The PDK used here is IHP SG13G2 with a modified .lib file: the timing, capacitance and power values were changed, while the .lef, .gds and wire RC files are unchanged. All results below are for the modified .lib, and differ from what the original PDK gives.

--- config.mk ---
export PLATFORM = ihp-sg13g2
export DESIGN_NAME = if_id_pipe
export DESIGN_NICKNAME = d
export VERILOG_FILES = /design/src/rtl/if_id_pipe.sv
export SDC_FILE = /design/constraint.sdc
export NUM_CORES = 1
export LEC_CHECK = 0
export BUFFER_PORTS_ARGS = -buffer_cell sg13g2_buf_2
export CORE_UTILIZATION = 47
export CTS_BUF_LIST = sg13g2_buf_16
export DETAILED_ROUTE_END_ITERATION = 8
export HOLD_SLACK_MARGIN = 0.08
export LIB_FILES = /design/modified/sg13g2_stdcell_typ_1p20V_25C.lib
export PLACE_DENSITY = 0.78
export SLEW_MARGIN = 20
export SYNTH_ARGS = -nofsm -noshare
export SYNTH_HDL_FRONTEND = slang
export SYNTH_SLANG_ARGS = --single-unit
--- constraint.sdc ---
create_clock -name clk -period 1 [get_ports clk]
set_input_delay 0.1 -clock clk [delete_from_list [all_inputs] [get_ports clk]]
set_output_delay 0.1 -clock clk [all_outputs]
set_load 0.05 [all_outputs]
--- src/rtl/if_id_pipe.sv ---
// IF/ID pipeline stage: valid/ready handshake, flush to a NOP bubble, saturating backpressure counter.
// Define IF_ID_SKID_EN to build the 2-entry skid buffer with a registered in_ready.
module if_id_pipe #(
  parameter int unsigned       PC_W     = 32,
  parameter int unsigned       INST_W   = 32,
  parameter logic [INST_W-1:0] NOP_INST = INST_W'(32'h0000_0000),
  parameter int unsigned       CNT_W    = 16
) (
  input  logic              clk,
  input  logic              rst,
  input  logic              flush,
  input  logic              in_valid,
  output logic              in_ready,
  input  logic [PC_W-1:0]   in_pc,
  input  logic [INST_W-1:0] in_inst,
  input  logic              in_intr,
  output logic              out_valid,
  input  logic              out_ready,
  output logic [PC_W-1:0]   out_pc,
  output logic [PC_W-1:0]   out_pc4,
  output logic [INST_W-1:0] out_inst,
  output logic              out_intr,
  output logic [CNT_W-1:0]  stall_cnt
);

  typedef struct packed {
    logic [PC_W-1:0]   pc;
    logic [PC_W-1:0]   pc4;
    logic [INST_W-1:0] inst;
    logic              intr;
  } entry_t;

  localparam entry_t           BUBBLE  = '{pc: '0, pc4: '0, inst: NOP_INST, intr: 1'b0};
  localparam logic [CNT_W-1:0] CNT_MAX = '1;

`ifdef IF_ID_SKID_EN
  typedef enum logic [1:0] {EMPTY, ONE, TWO} state_t;
  entry_t skid_q;
  logic   in_ready_q;
`else
  typedef enum logic [0:0] {EMPTY, ONE} state_t;
`endif

  state_t state;
  entry_t head_q;
  entry_t in_entry;
  logic   accept;
  logic   drain;

  assign in_entry = '{pc: in_pc, pc4: in_pc + PC_W'(4), inst: in_inst, intr: in_intr};

`ifdef IF_ID_SKID_EN
  assign in_ready = in_ready_q;
`else
  // Reset outranks the handshake, so advertising ready while it is asserted is harmless.
  assign in_ready = rst || !out_valid || out_ready;
`endif

  assign accept = in_valid && in_ready;
  assign drain  = out_valid && out_ready;

  assign out_pc   = head_q.pc;
  assign out_pc4  = head_q.pc4;
  assign out_inst = head_q.inst;
  assign out_intr = head_q.intr;

  // Occupancy FSM, payload registers and stall counter.
  always_ff @(posedge clk) begin
    if (rst) begin
      state     <= EMPTY;
      head_q    <= BUBBLE;
      out_valid <= 1'b0;
      stall_cnt <= '0;
`ifdef IF_ID_SKID_EN
      skid_q     <= BUBBLE;
      in_ready_q <= 1'b1;
`endif
    end else begin
      if (out_valid && !out_ready && stall_cnt != CNT_MAX) begin
        stall_cnt <= stall_cnt + CNT_W'(1);
      end
      if (flush) begin
        state     <= EMPTY;
        head_q    <= BUBBLE;
        out_valid <= 1'b0;
`ifdef IF_ID_SKID_EN
        in_ready_q <= 1'b1;
`endif
      end else begin
        case (state)
          EMPTY: begin
            if (accept) begin
              state     <= ONE;
              head_q    <= in_entry;
              out_valid <= 1'b1;
            end
          end
          ONE: begin
            if (accept && drain) begin
              head_q <= in_entry;
`ifdef IF_ID_SKID_EN
            end else if (accept) begin
              state      <= TWO;
              skid_q     <= in_entry;
              in_ready_q <= 1'b0;
`endif
            end else if (drain) begin
              // Payload is left as-is when draining to empty.
              state     <= EMPTY;
              out_valid <= 1'b0;
            end
          end
`ifdef IF_ID_SKID_EN
          TWO: begin
            if (drain) begin
              state      <= ONE;
              head_q     <= skid_q;
              in_ready_q <= 1'b1;
            end
          end
`endif
          default: begin
            state     <= EMPTY;
            out_valid <= 1'b0;
          end
        endcase
      end
    end
  end

endmodule

--- ihp-sg13g2_excerpts/config.mk ---
# Some lines of ihp-sg13g2/config.mk
# The design's config.mk overrides what is set with ?=.
export DONT_USE_CELLS += \
sg13g2_lgcp_1 \
sg13g2_sighold \
sg13g2_slgcp_1 \
sg13g2_dfrbp_2
export CORE_MARGIN ?= 17.5
export PLACE_DENSITY ?= 0.65
export MIN_ROUTING_LAYER    ?= Metal2
export MAX_ROUTING_LAYER    ?= Metal5
--- ihp-sg13g2_excerpts/tech.lef ---
# Some lines of ihp-sg13g2/lef/sg13g2_tech.lef
LAYER Metal1
  TYPE ROUTING ;
  DIRECTION HORIZONTAL ;
  PITCH 0.42 ;
  WIDTH 0.16 ;
END Metal1
LAYER Metal2
  TYPE ROUTING ;
  DIRECTION VERTICAL ;
  PITCH 0.48 ;
  WIDTH 0.20 ;
END Metal2
LAYER Metal3
  TYPE ROUTING ;
  DIRECTION HORIZONTAL ;
  PITCH 0.42 ;
  WIDTH 0.20 ;
END Metal3
LAYER Metal4
  TYPE ROUTING ;
  DIRECTION VERTICAL ;
  PITCH 0.48 ;
  WIDTH 0.20 ;
END Metal4
LAYER Metal5
  TYPE ROUTING ;
  DIRECTION HORIZONTAL ;
  PITCH 0.42 ;
  WIDTH 0.20 ;
END Metal5
# Some lines of ihp-sg13g2/lef/sg13g2_stdcell.lef
SITE CoreSite
  CLASS CORE ;
  SIZE 0.48 BY 3.78 ;
END CoreSite
--- ihp-sg13g2_excerpts/setRC.tcl ---
# Some lines of ihp-sg13g2/setRC.tcl
# kohm/um and pF/um, for estimates until the routed wires are extracted.
set_layer_rc -layer Metal2 -resistance 2.53519E-03 -capacitance 1.69121E-04
set_layer_rc -layer Metal3 -resistance 1.54329E-03 -capacitance 1.82832E-04
set_layer_rc -layer Metal4 -resistance 6.31424E-04 -capacitance 1.66454E-04
set_layer_rc -layer Metal5 -resistance 6.84051E-04 -capacitance 8.57431E-05
set_wire_rc -signal -resistance 2.07259E-03 -capacitance 1.73072E-04
set_wire_rc -clock -resistance 2.48603E-03 -capacitance 1.44812E-04
--- ihp-sg13g2_excerpts/modified/cells.lib ---
/* Modified .lib (not the original IHP SG13G2 values) */
/* Excerpt of the modified library that the flow read. Cells: for some kinds of gate, the type with
   the most instances after synthesis of the first run. It also covers part of the worst setup path
   after layout of the first run. Delay tables are given for some arcs of that path, cut to the rows
   and columns near its slews and loads. Of an arc's conditions, only those that set its delay on
   the path are kept. The other tables are samples, cut to their first index points. Everything else
   is left out. */
/* /design/modified/sg13g2_stdcell_typ_1p20V_25C.lib (modified) */
library (sg13g2_stdcell_typ_1p20V_25C) {
  delay_model : table_lookup;
  capacitive_load_unit (1,pf);
  leakage_power_unit : "1pW";
  time_unit : "1ns";
  voltage_unit : "1V";
  nom_voltage : 1.2;
  power_lut_template (POWER_7x7ds1) {
    variable_1 : input_transition_time;
    variable_2 : total_output_net_capacitance;
  }
  lu_table_template (TIMING_DELAY_7x7ds1) {
    variable_1 : input_net_transition;
    variable_2 : total_output_net_capacitance;
  }
  power_lut_template (passive_POWER_7x1ds1) {
    variable_1 : input_transition_time;
  }
  cell (sg13g2_a21oi_1) {
    area : 9.072;
    cell_leakage_power : 329.694;
    pin (Y) {
      direction : "output";
      function : "!((A1*A2)+B1)";
      timing () {
        related_pin : "A2";
        timing_sense : negative_unate;
        timing_type : combinational;
        cell_rise (TIMING_DELAY_7x7ds1) {
          index_1 ("0.0186, 0.0966");
          index_2 ("0.001, 0.0234");
          values ( \
            "0.0368135, 0.124922", \
            "0.0556934, 0.147157" \
          );
        }
      }
      internal_power () {
        related_pin : "B1";
        rise_power (POWER_7x7ds1) {
          index_1 ("0.0186, 0.0966, 0.174");
          index_2 ("0.001, 0.0234, 0.039");
          values ( \
            "0.00266778, 0.00320006, 0.00315096", \
            "0.00259707, 0.00290401, 0.00296115", \
            "0.00278027, 0.00281295, 0.00288373" \
          );
        }
      }
    }
    pin (A1) {
      direction : "input";
      capacitance : 0.00328517;
      rise_capacitance : 0.00325465;
      fall_capacitance : 0.00331569;
    }
    pin (A2) {
      direction : "input";
      capacitance : 0.00332394;
      rise_capacitance : 0.00337444;
      fall_capacitance : 0.00327344;
    }
    pin (B1) {
      direction : "input";
      capacitance : 0.00313734;
      rise_capacitance : 0.00321419;
      fall_capacitance : 0.00306049;
    }
  }
  cell (sg13g2_and3_1) {
    area : 12.7008;
    cell_leakage_power : 217.06;
    pin (X) {
      direction : "output";
      function : "(A*B*C)";
      timing () {
        related_pin : "A";
        timing_sense : positive_unate;
        timing_type : combinational;
        cell_rise (TIMING_DELAY_7x7ds1) {
          index_1 ("0.0186, 0.0966");
          index_2 ("0.001, 0.0234");
          values ( \
            "0.0890014, 0.163853", \
            "0.120483, 0.19584" \
          );
        }
      }
    }
    pin (A) {
      direction : "input";
      capacitance : 0.00258643;
      rise_capacitance : 0.00257917;
      fall_capacitance : 0.00259369;
    }
    pin (B) {
      direction : "input";
      capacitance : 0.0025647;
      rise_capacitance : 0.00260766;
      fall_capacitance : 0.00252174;
    }
    pin (C) {
      direction : "input";
      capacitance : 0.00257293;
      rise_capacitance : 0.00262814;
      fall_capacitance : 0.00251772;
    }
  }
  cell (sg13g2_buf_1) {
    area : 7.2576;
    cell_leakage_power : 322.126;
    pin (X) {
      direction : "output";
      function : "A";
    }
    pin (A) {
      direction : "input";
      capacitance : 0.00187861;
      rise_capacitance : 0.00190297;
      fall_capacitance : 0.00185426;
    }
  }
  cell (sg13g2_buf_2) {
    area : 9.072;
    pin (X) {
      direction : "output";
      function : "A";
      timing () {
        related_pin : "A";
        timing_sense : positive_unate;
        timing_type : combinational;
        cell_rise (TIMING_DELAY_7x7ds1) {
          index_1 ("0.0186, 0.0966, 0.174");
          index_2 ("0.001, 0.0468");
          values ( \
            "0.0454153, 0.102224", \
            "0.0757418, 0.133426", \
            "0.0953637, 0.154247" \
          );
        }
      }
    }
    pin (A) {
      direction : "input";
      capacitance : 0.00217399;
      rise_capacitance : 0.00221029;
      fall_capacitance : 0.00213768;
    }
  }
  cell (sg13g2_dfrbpq_1) {
    area : 48.9888;
    cell_leakage_power : 806.615;
    pin (Q) {
      direction : "output";
      function : "IQ";
      timing () {
        related_pin : "CLK";
        timing_sense : non_unate;
        timing_type : rising_edge;
        cell_rise (TIMING_DELAY_7x7ds1) {
          index_1 ("0.0186, 0.0966, 0.174");
          index_2 ("0.001, 0.0234");
          values ( \
            "0.126613, 0.17946", \
            "0.157045, 0.210359", \
            "0.177837, 0.231053" \
          );
        }
      }
    }
    pin (CLK) {
      direction : "input";
      capacitance : 0.00238192;
      rise_capacitance : 0.00255364;
      fall_capacitance : 0.00218159;
      internal_power () {
        rise_power (passive_POWER_7x1ds1) {
          index_1 ("0.0186, 0.0966");
          values ( \
            "0.0112677, 0.0108737" \
          );
        }
      }
    }
    pin (D) {
      direction : "input";
      capacitance : 0.00122087;
      rise_capacitance : 0.0012122;
      fall_capacitance : 0.00122956;
    }
    pin (RESET_B) {
      direction : "input";
      capacitance : 0.00437453;
      rise_capacitance : 0.00438307;
      fall_capacitance : 0.00436741;
    }
    ff (IQ,IQN) {
      clear : "RESET_B'";
      clocked_on : "CLK";
      next_state : "D";
    }
  }
  cell (sg13g2_inv_1) {
    area : 5.4432;
    cell_leakage_power : 105.845;
    pin (Y) {
      direction : "output";
      function : "!(A)";
      timing () {
        related_pin : "A";
        timing_sense : negative_unate;
        timing_type : combinational;
        cell_rise (TIMING_DELAY_7x7ds1) {
          index_1 ("0.0186, 0.0966");
          index_2 ("0.001, 0.0234");
          values ( \
            "0.0234438, 0.0967825", \
            "0.0454101, 0.145212" \
          );
        }
      }
    }
    pin (A) {
      direction : "input";
      capacitance : 0.00301082;
      rise_capacitance : 0.00306516;
      fall_capacitance : 0.0029565;
    }
  }
  cell (sg13g2_nand2_1) {
    area : 7.2576;
    cell_leakage_power : 178.74;
    pin (Y) {
      direction : "output";
      function : "!(A*B)";
      timing () {
        related_pin : "A";
        timing_sense : negative_unate;
        timing_type : combinational;
        cell_fall (TIMING_DELAY_7x7ds1) {
          index_1 ("0.0186, 0.0966, 0.174");
          index_2 ("0.001, 0.0234, 0.039");
          values ( \
            "0.022009, 0.0906237, 0.137155", \
            "0.0386398, 0.120887, 0.168029", \
            "0.0480141, 0.146875, 0.197239" \
          );
        }
      }
      internal_power () {
        related_pin : "B";
        rise_power (POWER_7x7ds1) {
          index_1 ("0.0186, 0.0966, 0.174");
          index_2 ("0.001, 0.0234, 0.039");
          values ( \
            "0.00251278, 0.00270283, 0.00267104", \
            "0.00231626, 0.00252747, 0.00253417", \
            "0.00246613, 0.00244804, 0.00249584" \
          );
        }
      }
    }
    pin (A) {
      direction : "input";
      capacitance : 0.00317452;
      rise_capacitance : 0.0032204;
      fall_capacitance : 0.00312864;
    }
    pin (B) {
      direction : "input";
      capacitance : 0.00327593;
      rise_capacitance : 0.00340563;
      fall_capacitance : 0.00314622;
    }
  }
  cell (sg13g2_nor2_1) {
    area : 7.2576;
    cell_leakage_power : 238.82;
    pin (Y) {
      direction : "output";
      function : "!(A+B)";
    }
    pin (A) {
      direction : "input";
      capacitance : 0.0031319;
      rise_capacitance : 0.00310255;
      fall_capacitance : 0.00316126;
    }
    pin (B) {
      direction : "input";
      capacitance : 0.00300663;
      rise_capacitance : 0.00308255;
      fall_capacitance : 0.0029307;
    }
  }
  cell (sg13g2_nor4_2) {
    area : 21.7728;
    pin (Y) {
      direction : "output";
      function : "!(A+B+C+D)";
      timing () {
        related_pin : "C";
        timing_sense : negative_unate;
        timing_type : combinational;
        cell_rise (TIMING_DELAY_7x7ds1) {
          index_1 ("0.0186, 0.0966");
          index_2 ("0.001, 0.0468");
          values ( \
            "0.0933194, 0.373836", \
            "0.117468, 0.400482" \
          );
        }
      }
    }
    pin (A) {
      direction : "input";
      capacitance : 0.00593165;
      rise_capacitance : 0.00586312;
      fall_capacitance : 0.00600016;
    }
    pin (B) {
      direction : "input";
      capacitance : 0.00588867;
      rise_capacitance : 0.0058708;
      fall_capacitance : 0.00590654;
    }
    pin (C) {
      direction : "input";
      capacitance : 0.00584222;
      rise_capacitance : 0.00587115;
      fall_capacitance : 0.00581329;
    }
    pin (D) {
      direction : "input";
      capacitance : 0.00569999;
      rise_capacitance : 0.00589024;
      fall_capacitance : 0.00550974;
    }
  }
  cell (sg13g2_o21ai_1) {
    area : 9.072;
    cell_leakage_power : 369.789;
    pin (Y) {
      direction : "output";
      function : "!((A1+A2)*B1)";
      timing () {
        related_pin : "A1";
        timing_sense : negative_unate;
        timing_type : combinational;
        cell_rise (TIMING_DELAY_7x7ds1) {
          index_1 ("0.0186, 0.0966");
          index_2 ("0.001, 0.0234, 0.039");
          values ( \
            "0.0507995, 0.169957, 0.251548", \
            "0.0724647, 0.194584, 0.276391" \
          );
        }
      }
    }
    pin (A1) {
      direction : "input";
      capacitance : 0.00333783;
      rise_capacitance : 0.00342954;
      fall_capacitance : 0.00324613;
    }
    pin (A2) {
      direction : "input";
      capacitance : 0.00330719;
      rise_capacitance : 0.00349226;
      fall_capacitance : 0.00312212;
    }
    pin (B1) {
      direction : "input";
      capacitance : 0.00317753;
      rise_capacitance : 0.00326662;
      fall_capacitance : 0.00308844;
    }
  }
  cell (sg13g2_or3_1) {
    area : 12.7008;
    cell_leakage_power : 179.227;
    pin (X) {
      direction : "output";
      function : "(A+B+C)";
      timing () {
        related_pin : "A";
        timing_sense : positive_unate;
        timing_type : combinational;
        cell_rise (TIMING_DELAY_7x7ds1) {
          index_1 ("0.0186, 0.0966");
          index_2 ("0.001, 0.0234, 0.039");
          values ( \
            "0.0761766, 0.155992, 0.20757", \
            "0.124422, 0.204703, 0.256233" \
          );
        }
      }
    }
    pin (A) {
      direction : "input";
      capacitance : 0.00204944;
      rise_capacitance : 0.0020578;
      fall_capacitance : 0.00204109;
    }
    pin (B) {
      direction : "input";
      capacitance : 0.00199683;
      rise_capacitance : 0.00202586;
      fall_capacitance : 0.0019678;
    }
    pin (C) {
      direction : "input";
      capacitance : 0.00189843;
      rise_capacitance : 0.00197452;
      fall_capacitance : 0.00182236;
    }
  }
  cell (sg13g2_tiehi) {
    area : 7.2576;
    cell_leakage_power : 134.133;
    pin (L_HI) {
      direction : "output";
      function : "1";
    }
  }
  cell (sg13g2_xor2_1) {
    area : 14.5152;
    cell_leakage_power : 286.466;
    pin (X) {
      direction : "output";
      function : "(A^B)";
      timing () {
        related_pin : "B";
        timing_sense : positive_unate;
        timing_type : combinational;
        when : "!A";
        cell_fall (TIMING_DELAY_7x7ds1) {
          index_1 ("0.0186, 0.0966");
          index_2 ("0.001, 0.0234");
          values ( \
            "0.0680102, 0.119176", \
            "0.0942295, 0.146609" \
          );
        }
      }
    }
    pin (A) {
      direction : "input";
      capacitance : 0.00436641;
      rise_capacitance : 0.00441837;
      fall_capacitance : 0.00431443;
    }
    pin (B) {
      direction : "input";
      capacitance : 0.00390306;
      rise_capacitance : 0.00396475;
      fall_capacitance : 0.00384138;
    }
  }
}
(results with the modified .lib)
---- Use of the excerpt's cells after synthesis of the first run ----
instances and area
  library cell      count  total area (um2)
  nand2_1           144    1045.1
  dfrbpq_1          113    5535.7
  a21oi_1           100    907.2
  buf_1             49     355.6
  o21ai_1           33     299.4
  nor2_1            26     188.7
  xor2_1            22     319.3
  and3_1            8      101.6
  inv_1             7      38.1
  or3_1             6      76.2
  buf_2             3      27.2
  nor4_2            1      21.8
  tiehi             1      7.3
  other types (14)  86     970.7
  total             599    9893.9

---- Worst setup path after layout of the first run, arc by arc ----
With extracted wires. A load is pins plus wire; the timer also models wire resistance, so a delay can differ from the table's value at that load.
launch
  path kind ............................... input port to flip-flop
  input arrival ........................... 0.1000 ns
arc by arc
  library cell   pins     transitions   input wire delay (ns)  input slew (ns)  fanout  load capacitance (pF)  arc delay (ns)  output arrival (ns)
  dlygate4sd3_1  A -> X   rise -> rise  0.0000                 0.0001           1       0.0050                 0.2830          0.3831
  buf_4          A -> X   rise -> rise  0.0000                 0.0337           7       0.0415                 0.0902          0.4733
  nand2_1        A -> Y   rise -> fall  0.0012                 0.0457           2       0.0103                 0.0582          0.5327
  nor4_2         C -> Y   fall -> rise  0.0000                 0.0524           1       0.0030                 0.1160          0.6488
  buf_2          A -> X   rise -> rise  0.0000                 0.1056           4       0.0265                 0.1099          0.7587
  buf_4          A -> X   rise -> rise  0.0006                 0.0528           6       0.0272                 0.0896          0.8488
  nand4_1        B -> Y   rise -> fall  0.0001                 0.0352           1       0.0045                 0.0763          0.9252
  xor2_1         B -> X   fall -> fall  0.0000                 0.0653           1       0.0051                 0.0932          1.0184
  a21oi_1        A2 -> Y  fall -> rise  0.0000                 0.0474           1       0.0032                 0.0525          1.0709
end of the path
  data arrival time ....................... 1.0709 ns
  required time ........................... 1.1027 ns
  path slack .............................. 0.0318 ns

(results with the modified .lib)
==> flow_summary.json, run 1 <==
{
  "p_leak_nw": 1095,
  "avgSynthCellArea_sq_um": 16.52,
  "drv_fanout": 1,
  "r2r-start": "stall_cnt[14]",
  "core_area_sq_mm": 0.02075,
  "fmax_mhz": 1033,
  "hold_start": "out_ready",
  "critPathLaunchType": "primary input",
  "synth_top_area_frac": 0.5595,
  "critical_path_class": "primary input to flip-flop",
  "cts_max_level": 5,
  "ant_nets": 0,
  "drive_gt1_frac": 0.2696,
  "drv_slew": 0,
  "place.gp.congestion": 0.5530,
  "fillers": 814,
  "rsz0062_at_grt": "yes",
  "vdd_drop_max_mv": 39.28,
  "drt_iter0_drc": 307,
  "setup-tns-final_ns": 0,
  "most-common-layout-cells": "buf_2, nand2_1, tiehi, dfrbpq_1, a21oi_1",
  "finalSetupViolCount": 0,
  "critPathMaxFanout": 7,
  "pwr_density_cell_mw_per_mm2": 946.1,
  "status": "finished with violations",
  "seq_area_frac_synth": 0.5595,
  "grt_pass1_vias": 5619,
  "wl_per_cell_um": 24.26,
  "syn_inst": 599,
  "end_kind": "flip-flop",
  "die_y_um": 180.1,
  "initial_core_util": 0.4767,
  "fp-row-count": 38,
  "dp_hpwl_mm": 18.02,
  "clkLatencyLatePin_ns": 0.21,
  "dr_total_vias": 5499,
  "cp.required_ns": 1.10,
  "relSlewSlack": 0.9331,
  "worstMarginPinSlew_ns": 0.1679,
  "synth_area_sq_mm": 0.009894,
  "grt_pass1_wl_mm": 39.33,
  "cts_tree": "done",
  "grt_max_degree": 17,
  "tapCellCount": 0,
  "first_pass_iters": 4,
  "min_period_ns": 0.9682,
  "clk_pin_slew_ns": 0.02,
  "crit_arrival_ns": 1.07,
  "gr-max-usage-layer": "Metal2",
  "cts_max_path_buffers": 3,
  "port_buffers": 184,
  "pin_count": 185,
  "finalHoldWorstSlack_ns": 0.1072,
  "grtUsagemetal4": 0.001376,
  "routed_wl_mm": 25.74,
  "antenna_cells": 0,
  "grt_usage": 0.1042,
  "power_mw": 15.25,
  "synth_area_leaders": "dfrbpq_1, nand2_1, a21oi_1, buf_1, xor2_1",
  "synth.distinct_cells": 27,
  "avgViaCountPerCell": 5.183,
  "skew_ns": 0.003785,
  "ys_warn_count": 1,
  "die_w_um": 180.1,
  "area_growth_pct": 62.90,
  "ys_seq_elements": 113,
  "cts_buffers": 49,
  "metal2_usage": 0.2763,
  "clock-root-buffer": "buf_16",
  "grt.overflow.total": 0,
  "clock_sinks": 113,
  "dieArea_sq_mm": 0.03243,
  "grtUsagemetal3": 0.1538,
  "hold_viol_final": 0,
  "violations": "max-fanout violations",
  "final_common_cell": "buf_2",
  "synth_top_area_cell": "dfrbpq_1",
  "max_cap_viol_count": 0,
  "drcViolationCount": 0,
  "finalCritPeriodShare": 0.9682,
  "antenna_found_initial": 0,
  "hp-class": "primary input to flip-flop",
  "startpoint": "in_pc[6]",
  "fin_nets": 1118
}
registers in the layout (all words and copies together) (netlist names):
signal,cells
out_inst,32
state,1
out_valid,1
stall_cnt,16
out_pc4,30
out_intr,1
out_pc,32
cell type report:
cell class,count,area (sq um),share of cell area
timing repair buffer,344,3569,0.2214
clock inverter,15,81.65,0.005066
tie,113,820.1,0.05088
clock buffer,49,2223,0.1379
multi-input combinational,420,3832,0.2378
inverter,7,39.92,0.002477
sequential,113,5552,0.3445
per-stage QoR:
| step | worst slack (ns) | cells | cell area [sq um] | util |
|---|---|---|---|---|
| 2_1_floorplan | 0.003159 | 711 | 10730 | - |
| 3_3_place_gp | 0.02068 | 925 | 12570 | 0.6057 |
| 3_5_place_dp | -0.01119 | 925 | 12570 | 0.6057 |
| 4_1_cts | 0.01104 | 1051 | 15890 | 0.7655 |
| 5_1_grt | -0.02076 | 1061 | 16120 | 0.7766 |
| 6_report | 0.03176 | 1061 | 16120 | 0.7766 |
final timing paths:
path	slack, ns	cells after the start	endpoint
worst max-delay path	0.03	9	out_pc4[24]
worst min register to register	0.22	2	out_inst[0]
worst min-delay path	0.11	3	state
worst max register to register	0.03	7	stall_cnt[8]
critical path, stage by stage:
cell and delay, ns:
dlygate4sd3_1 0.28, buf_4 0.09, nand2_1 0.06, nor4_2 0.12, buf_2 0.11, buf_4 0.09, nand4_1 0.08, xor2_1 0.09
a21oi_1 0.05
synth_stat cells:
cell type,count
o21ai_1,33
nor2_1,26
buf_4,2
buf_1,49
nand2b_1,3
nor2b_2,1
inv_1,7
nor2b_1,3
xnor2_1,8
nor4_2,1
and3_1,8
xor2_1,22
or2_1,2
nand3_1,14
and4_1,6
or3_1,6
dfrbpq_1,113
buf_2,3
and2_1,8
nor3_2,1
nand4_1,17
nand3b_1,1
nor3_1,16
nand2_1,144
buf_8,4
a21oi_1,100
tiehi,1
power breakdown:
group | total [mW] | internal (mW) | switching, mW
clock | 7.67 | 5.65 | 2.01
combinational | 1.08 | 0.396 | 0.689
sequential | 6.50 | 6.45 | 0.0521
metal layers:
metal / share of wire / wire length, um / up-vias
Metal4: 0.020 / 525 / 2
Metal2: 0.57 / 14570 / 2501
Metal3: 0.41 / 10640 / 96
Metal1: - / - / 2900
Metal5: 0.00016 / 4 / -
what timing repair did:
item	in CTS	in global routing
resized for setup	0	32
setup buffers	0	9
setup endpoints to repair	0	47
hold endpoints to repair	67	1
hold buffers	62	1
kinds of logic after synthesis:
logic type                synth area share
AOI/OAI and AO/OA                   0.1220
DFF                                 0.5595
buffers and inverters              0.05502
xor gates and xnor gates           0.04401
other                            0.0007335
and+or+nand+nor                     0.2188
Power figures use the tool's default switching activity.
==> inputs of run 2 (changes only) <==
--- a/config.mk
+++ b/config.mk
@@ -11,7 +11,7 @@
 export DETAILED_ROUTE_END_ITERATION = 8
 export HOLD_SLACK_MARGIN = 0.08
 export LIB_FILES = /design/modified/sg13g2_stdcell_typ_1p20V_25C.lib
-export PLACE_DENSITY = 0.78
+export PLACE_DENSITY = 0.76
 export SLEW_MARGIN = 20
 export SYNTH_ARGS = -nofsm -noshare
 export SYNTH_HDL_FRONTEND = slang
(results with the modified .lib)
==> flow_summary.json, run 2 (synthesized netlist as in run 1, its figures left out) <==
{
  "tapCellCount": 0,
  "power_mw": 15.21,
  "critical_path_class": "flip-flop to flip-flop",
  "critPathMaxFanout": 5,
  "clkLatencyLatePin_ns": 0.21,
  "critPathLaunchType": "flip-flop",
  "switching_power_mw": 2.728,
  "routed_wl_mm": 26.26,
  "post-place-ws_ns": -0.02182,
  "dieArea_sq_mm": 0.03243,
  "most-common-layout-cells": "buf_2, nand2_1, tiehi, dfrbpq_1, a21oi_1",
  "end_kind": "flip-flop",
  "fin_nets": 1126,
  "dr_total_vias": 5602,
  "swShare": 0.1793,
  "max_cap_viol_count": 0,
  "grt.overflow.total": 0,
  "avgViaCountPerCell": 5.240,
  "clock-root-buffer": "buf_16",
  "r2r-start": "stall_cnt[7]",
  "relSlewSlack": 0.9182,
  "status": "finished with violations",
  "hp-class": "primary input to flip-flop",
  "hold_viol_final": 0,
  "skew_ns": 0.005352,
  "clock_sinks": 113,
  "instances_no_fill": 1069,
  "final_common_cell": "buf_2",
  "ant_nets": 0,
  "dpl.cell_count": 928,
  "place.gp.congestion": 0.5687,
  "drive_gt1_frac": 0.2619,
  "setup_ws_ns": -0.03096,
  "combPwrFrac": 0.071,
  "p_leak_nw": 1094,
  "wl_per_cell_um": 24.57,
  "pin_count": 185,
  "antenna_found_initial": 0,
  "startpoint": "stall_cnt[7]",
  "pwr_density_cell_mw_per_mm2": 944.7,
  "die_w_um": 180.1,
  "hold_start": "flush",
  "antenna_cells": 0,
  "cts_max_path_buffers": 3,
  "min_period_ns": 1.031,
  "worstMarginPinSlew_ns": 0.2051,
  "fillers": 802,
  "ff2ff_path_depth": 7,
  "seqPwrFrac": 0.427,
  "cts_tree": "done",
  "crit_arrival_ns": 1.14,
  "fmax_mhz": 970.0,
  "vdd_drop_max_mv": 32.29,
  "grt_max_degree": 17,
  "fp-row-count": 38,
  "dp_hpwl_mm": 17.67,
  "die_y_um": 180.1,
  "grt_usage": 0.1068,
  "first_pass_iters": 4,
  "finalSetupViolCount": 3,
  "grt_pass1_wl_mm": 39.89,
  "grt_pass1_vias": 5664,
  "drcViolationCount": 0,
  "cts_max_level": 5,
  "initial_core_util": 0.4767,
  "utilization": 0.7760,
  "core_area_sq_mm": 0.02075,
  "port_buffers": 184,
  "cts_buffers": 49,
  "p_clk_frac": 0.502,
  "drv_fanout": 1,
  "p_int_mw": 12.49,
  "area_growth_pct": 62.77,
  "finalCritPeriodShare": 1.031,
  "setup-tns-final_ns": -0.05880,
  "multi_input_area_sq_mm": 0.003821,
  "drv_slew": 0,
  "seq_area_sq_mm": 0.005554,
  "violations": "max-fanout violations, negative setup slack",
  "clk_pin_slew_ns": 0.02,
  "drt_iter0_drc": 339,
  "worstHoldPathCells": 4,
  "cp.required_ns": 1.11
}
[run 2: power by group through the flow]
stage | Sequential [mW] | Clock [mW] | Combinational, mW
floorplan | 6.74 | 0 | 0.363
global placement | 6.53 | 0 | 0.897
detailed placement | 6.53 | 0 | 0.903
CTS | 6.50 | 7.67 | 1.03
global route | 6.51 | 7.94 | 1.17
finish | 6.50 | 7.64 | 1.08
[run 2: critical path: stages, from the launching register on]
cell and delay [ns]:
dfrbpq_2 0.17, and3_1 0.15, nand4_1 0.14, o21ai_1 0.14, buf_1 0.10, buf_1 0.08
or3_1 0.11, a21oi_1 0.05
[run 2: metal layers]
metal | routed length [um] | track usage | vias up
Metal1 | - | - | 2908
Metal2 | 14840 | 0.2919 | 2542
Metal3 | 10580 | 0.1495 | 152
Metal4 | 841 | 0.003304 | 0
Metal5 | 0 | 0 | -
[run 2: per-stage QoR]
step	hold slack, ns	cell area [sq um]
floorplan	0.1741	10730
global placement	0.2138	12590
detailed placement	0.2175	12590
CTS	0.08287	15940
global route	0.09879	16100
finish	0.09517	16100
[run 2: worst paths after layout]
kind                       end  slack, ns
setup / recovery  stall_cnt[8]      -0.03
hold / removal           state        0.1
setup reg to reg  stall_cnt[8]      -0.03
hold reg to reg     out_pc[16]       0.22
[run 2: what timing repair did]
item	4_1_cts	5_1_grt
endpoints found under the setup margin	2	43
endpoints found under the hold margin	68	1
pin swaps	1	11
resized for setup	1	18
hold buffers	63	1
setup buffers	2	11
[run 2: cell type report]
cell class                 count  share of cell area
inverter                       7            0.002366
multi-input combinational    420              0.2373
sequential                   113              0.3449
tie                          113             0.05092
clock inverter                15            0.005070
clock buffer                  49              0.1380
timing repair buffer         352              0.2215
==> inputs of run 3 (changes only) <==
--- a/config.mk
+++ b/config.mk
@@ -6,12 +6,13 @@
 export NUM_CORES = 1
 export LEC_CHECK = 0
 export BUFFER_PORTS_ARGS = -buffer_cell sg13g2_buf_2
-export CORE_UTILIZATION = 47
+export CORE_MARGIN = 20
+export CORE_UTILIZATION = 35
 export CTS_BUF_LIST = sg13g2_buf_16
 export DETAILED_ROUTE_END_ITERATION = 8
 export HOLD_SLACK_MARGIN = 0.08
 export LIB_FILES = /design/modified/sg13g2_stdcell_typ_1p20V_25C.lib
-export PLACE_DENSITY = 0.76
+export PLACE_DENSITY = 0.59
 export SLEW_MARGIN = 20
 export SYNTH_ARGS = -nofsm -noshare
 export SYNTH_HDL_FRONTEND = slang
(results with the modified .lib)
==> flow_summary.json, run 3 (synthesized netlist as in run 1, its figures left out) <==
{
  "status": "finished with violations",
  "violations": "max-fanout violations",
  "p_leak_nw": 1953,
  "routed-wl-metal4_um": 344,
  "min_period_ns": 0.9538,
  "instances_no_fill": 1068,
  "wl_per_cell_um": 23.48,
  "port_buffers": 184,
  "critical_path_class": "primary input to flip-flop",
  "place.gp.congestion": 0.5680,
  "hold_viol_final": 0,
  "grt_pass1_vias": 5562,
  "skew_ns": 0.002561,
  "cts_max_level": 5,
  "dieArea_sq_mm": 0.04332,
  "power_mw": 15.22,
  "initial_core_util": 0.3634,
  "utilization": 0.5955,
  "dp_hpwl_mm": 19.13,
  "crit_arrival_ns": 1.06,
  "path_cells": "dlygate4sd3_1 > buf_2 > and4_1 > and3_2 > nand4_1 > xor2_1 > a21oi_1",
  "drcViolationCount": 0,
  "critPathLaunchType": "primary input",
  "drv_fanout": 1,
  "first_pass_iters": 4,
  "grt_pass1_wl_mm": 37.77,
  "relSlewSlack": 0.9275,
  "dr_total_vias": 5310,
  "finalCritPeriodShare": 0.9538,
  "fillers": 1442,
  "max_cap_viol_count": 0,
  "clkLatencyLatePin_ns": 0.21,
  "cts_tree": "done",
  "clk_pin_slew_ns": 0.01,
  "cts_max_path_buffers": 3,
  "slowest_stage": "dlygate4sd3_1",
  "avgViaCountPerCell": 4.972,
  "slowest_delay_ns": 0.29,
  "top_layer_used": "Metal4",
  "wl_metal2_mm": 13.31,
  "die_y_um": 208.1,
  "grt.overflow.total": 0,
  "grt_usage": 0.07689,
  "area_growth_pct": 63.87,
  "drive_gt1_frac": 0.2734,
  "ant_nets": 0,
  "metal3_length_mm": 11.42,
  "die_w_um": 208.1,
  "fmax_mhz": 1048,
  "vdd_drop_max_mv": 13.57,
  "dpl.cell_count": 936,
  "finalSetupViolCount": 0,
  "worstHoldPathCells": 4,
  "grt_max_degree": 17,
  "clock_sinks": 113,
  "fin_nets": 1125,
  "drv_slew": 0,
  "final_common_cell": "buf_2",
  "cp.required_ns": 1.11,
  "antenna_cells": 0,
  "antenna_found_initial": 0,
  "fp-row-count": 43,
  "worstMarginPinSlew_ns": 0.1817,
  "cts_buffers": 49,
  "hp-class": "primary input to flip-flop",
  "core_area_sq_mm": 0.02723,
  "drt_iter0_drc": 188,
  "pwr_density_cell_mw_per_mm2": 938.7,
  "routed_wl_mm": 25.07,
  "critPathMaxFanout": 5,
  "end_kind": "flip-flop",
  "tapCellCount": 0,
  "most-common-layout-cells": "buf_2, nand2_1, tiehi, dfrbpq_1, a21oi_1",
  "clock-root-buffer": "buf_16",
  "pin_count": 185,
  "ff2ff_path_depth": 7
}
==> run 3: cell count changes in the layout (fill, tap and decap cells not counted), sizes merged <==
cell / previous run / this run
buf: 337 / 338
dlygate4sd2: 1 / 4
dlygate4sd3: 63 / 58
==> run 3: metal layers <==
metal,GRT usage,vias up
Metal1,-,2912
Metal4,0,0
Metal2,0.1875,2344
Metal3,0.1264,54
Metal5,0,-
==> run 3: stage by stage <==
| stage | worst slack, ns | instance area, sq um | setup TNS (ns) | hold slack, ns |
|---|---|---|---|---|
| global route | -0.03238 | 16210 | -0.1199 | 0.08811 |
| global placement | -0.03088 | 12660 | -0.1958 | 0.2150 |
| floorplan | 0.003159 | 10730 | 0 | 0.1741 |
| CTS | 0.01525 | 15980 | 0 | 0.08418 |
| finish | 0.04621 | 16210 | 0 | 0.1040 |
| detailed placement | -0.02979 | 12660 | -0.1692 | 0.2172 |
==> run 3: area by class of cell <==
cell class / instances / area, sq um / share of cell area
multi-input cells: 420 / 3830 / 0.2362
clock buffers: 49 / 2223 / 0.1371
clock inverters: 15 / 81.65 / 0.005036
repair buffers: 351 / 3669 / 0.2263
inverters: 7 / 38.10 / 0.002350
tie cells: 113 / 820.1 / 0.05058
flip-flops and latches: 113 / 5552 / 0.3424
==> run 3: power breakdown <==
part	total [mW]	internal, mW	switching [mW]
logic	1.07	0.400	0.674
registers	6.50	6.45	0.0513
clock network	7.65	5.65	2.00
total	15.2	12.5	2.72
==> run 3: final timing paths <==
path | slack [ns] | start | end
setup / recovery | 0.05 | in_pc[22] | out_pc4[30]
hold / removal | 0.10 | in_pc[9] | out_pc[9]
setup reg to reg | 0.05 | stall_cnt[5] | stall_cnt[4]
hold reg to reg | 0.22 | out_inst[24] | out_inst[24]
==> run 3: timing repair <==
| item | 4_1_cts | 5_1_grt |
|---|---|---|
| endpoints found under the hold margin | 70 | 0 |
| setup buffers | 0 | 6 |
| endpoints found under the setup margin | 0 | 67 |
| gates resized for setup | 0 | 35 |
| hold buffers | 62 | 0 |
==> run 3: critical path, delay by kind of cell <==
family	cells	cell delay (ns)
xor gates and xnor gates	1	0.09
and+or+nand+nor	3	0.46
AOI/OAI and AO/OA	1	0.05
buffers and inverters	2	0.36
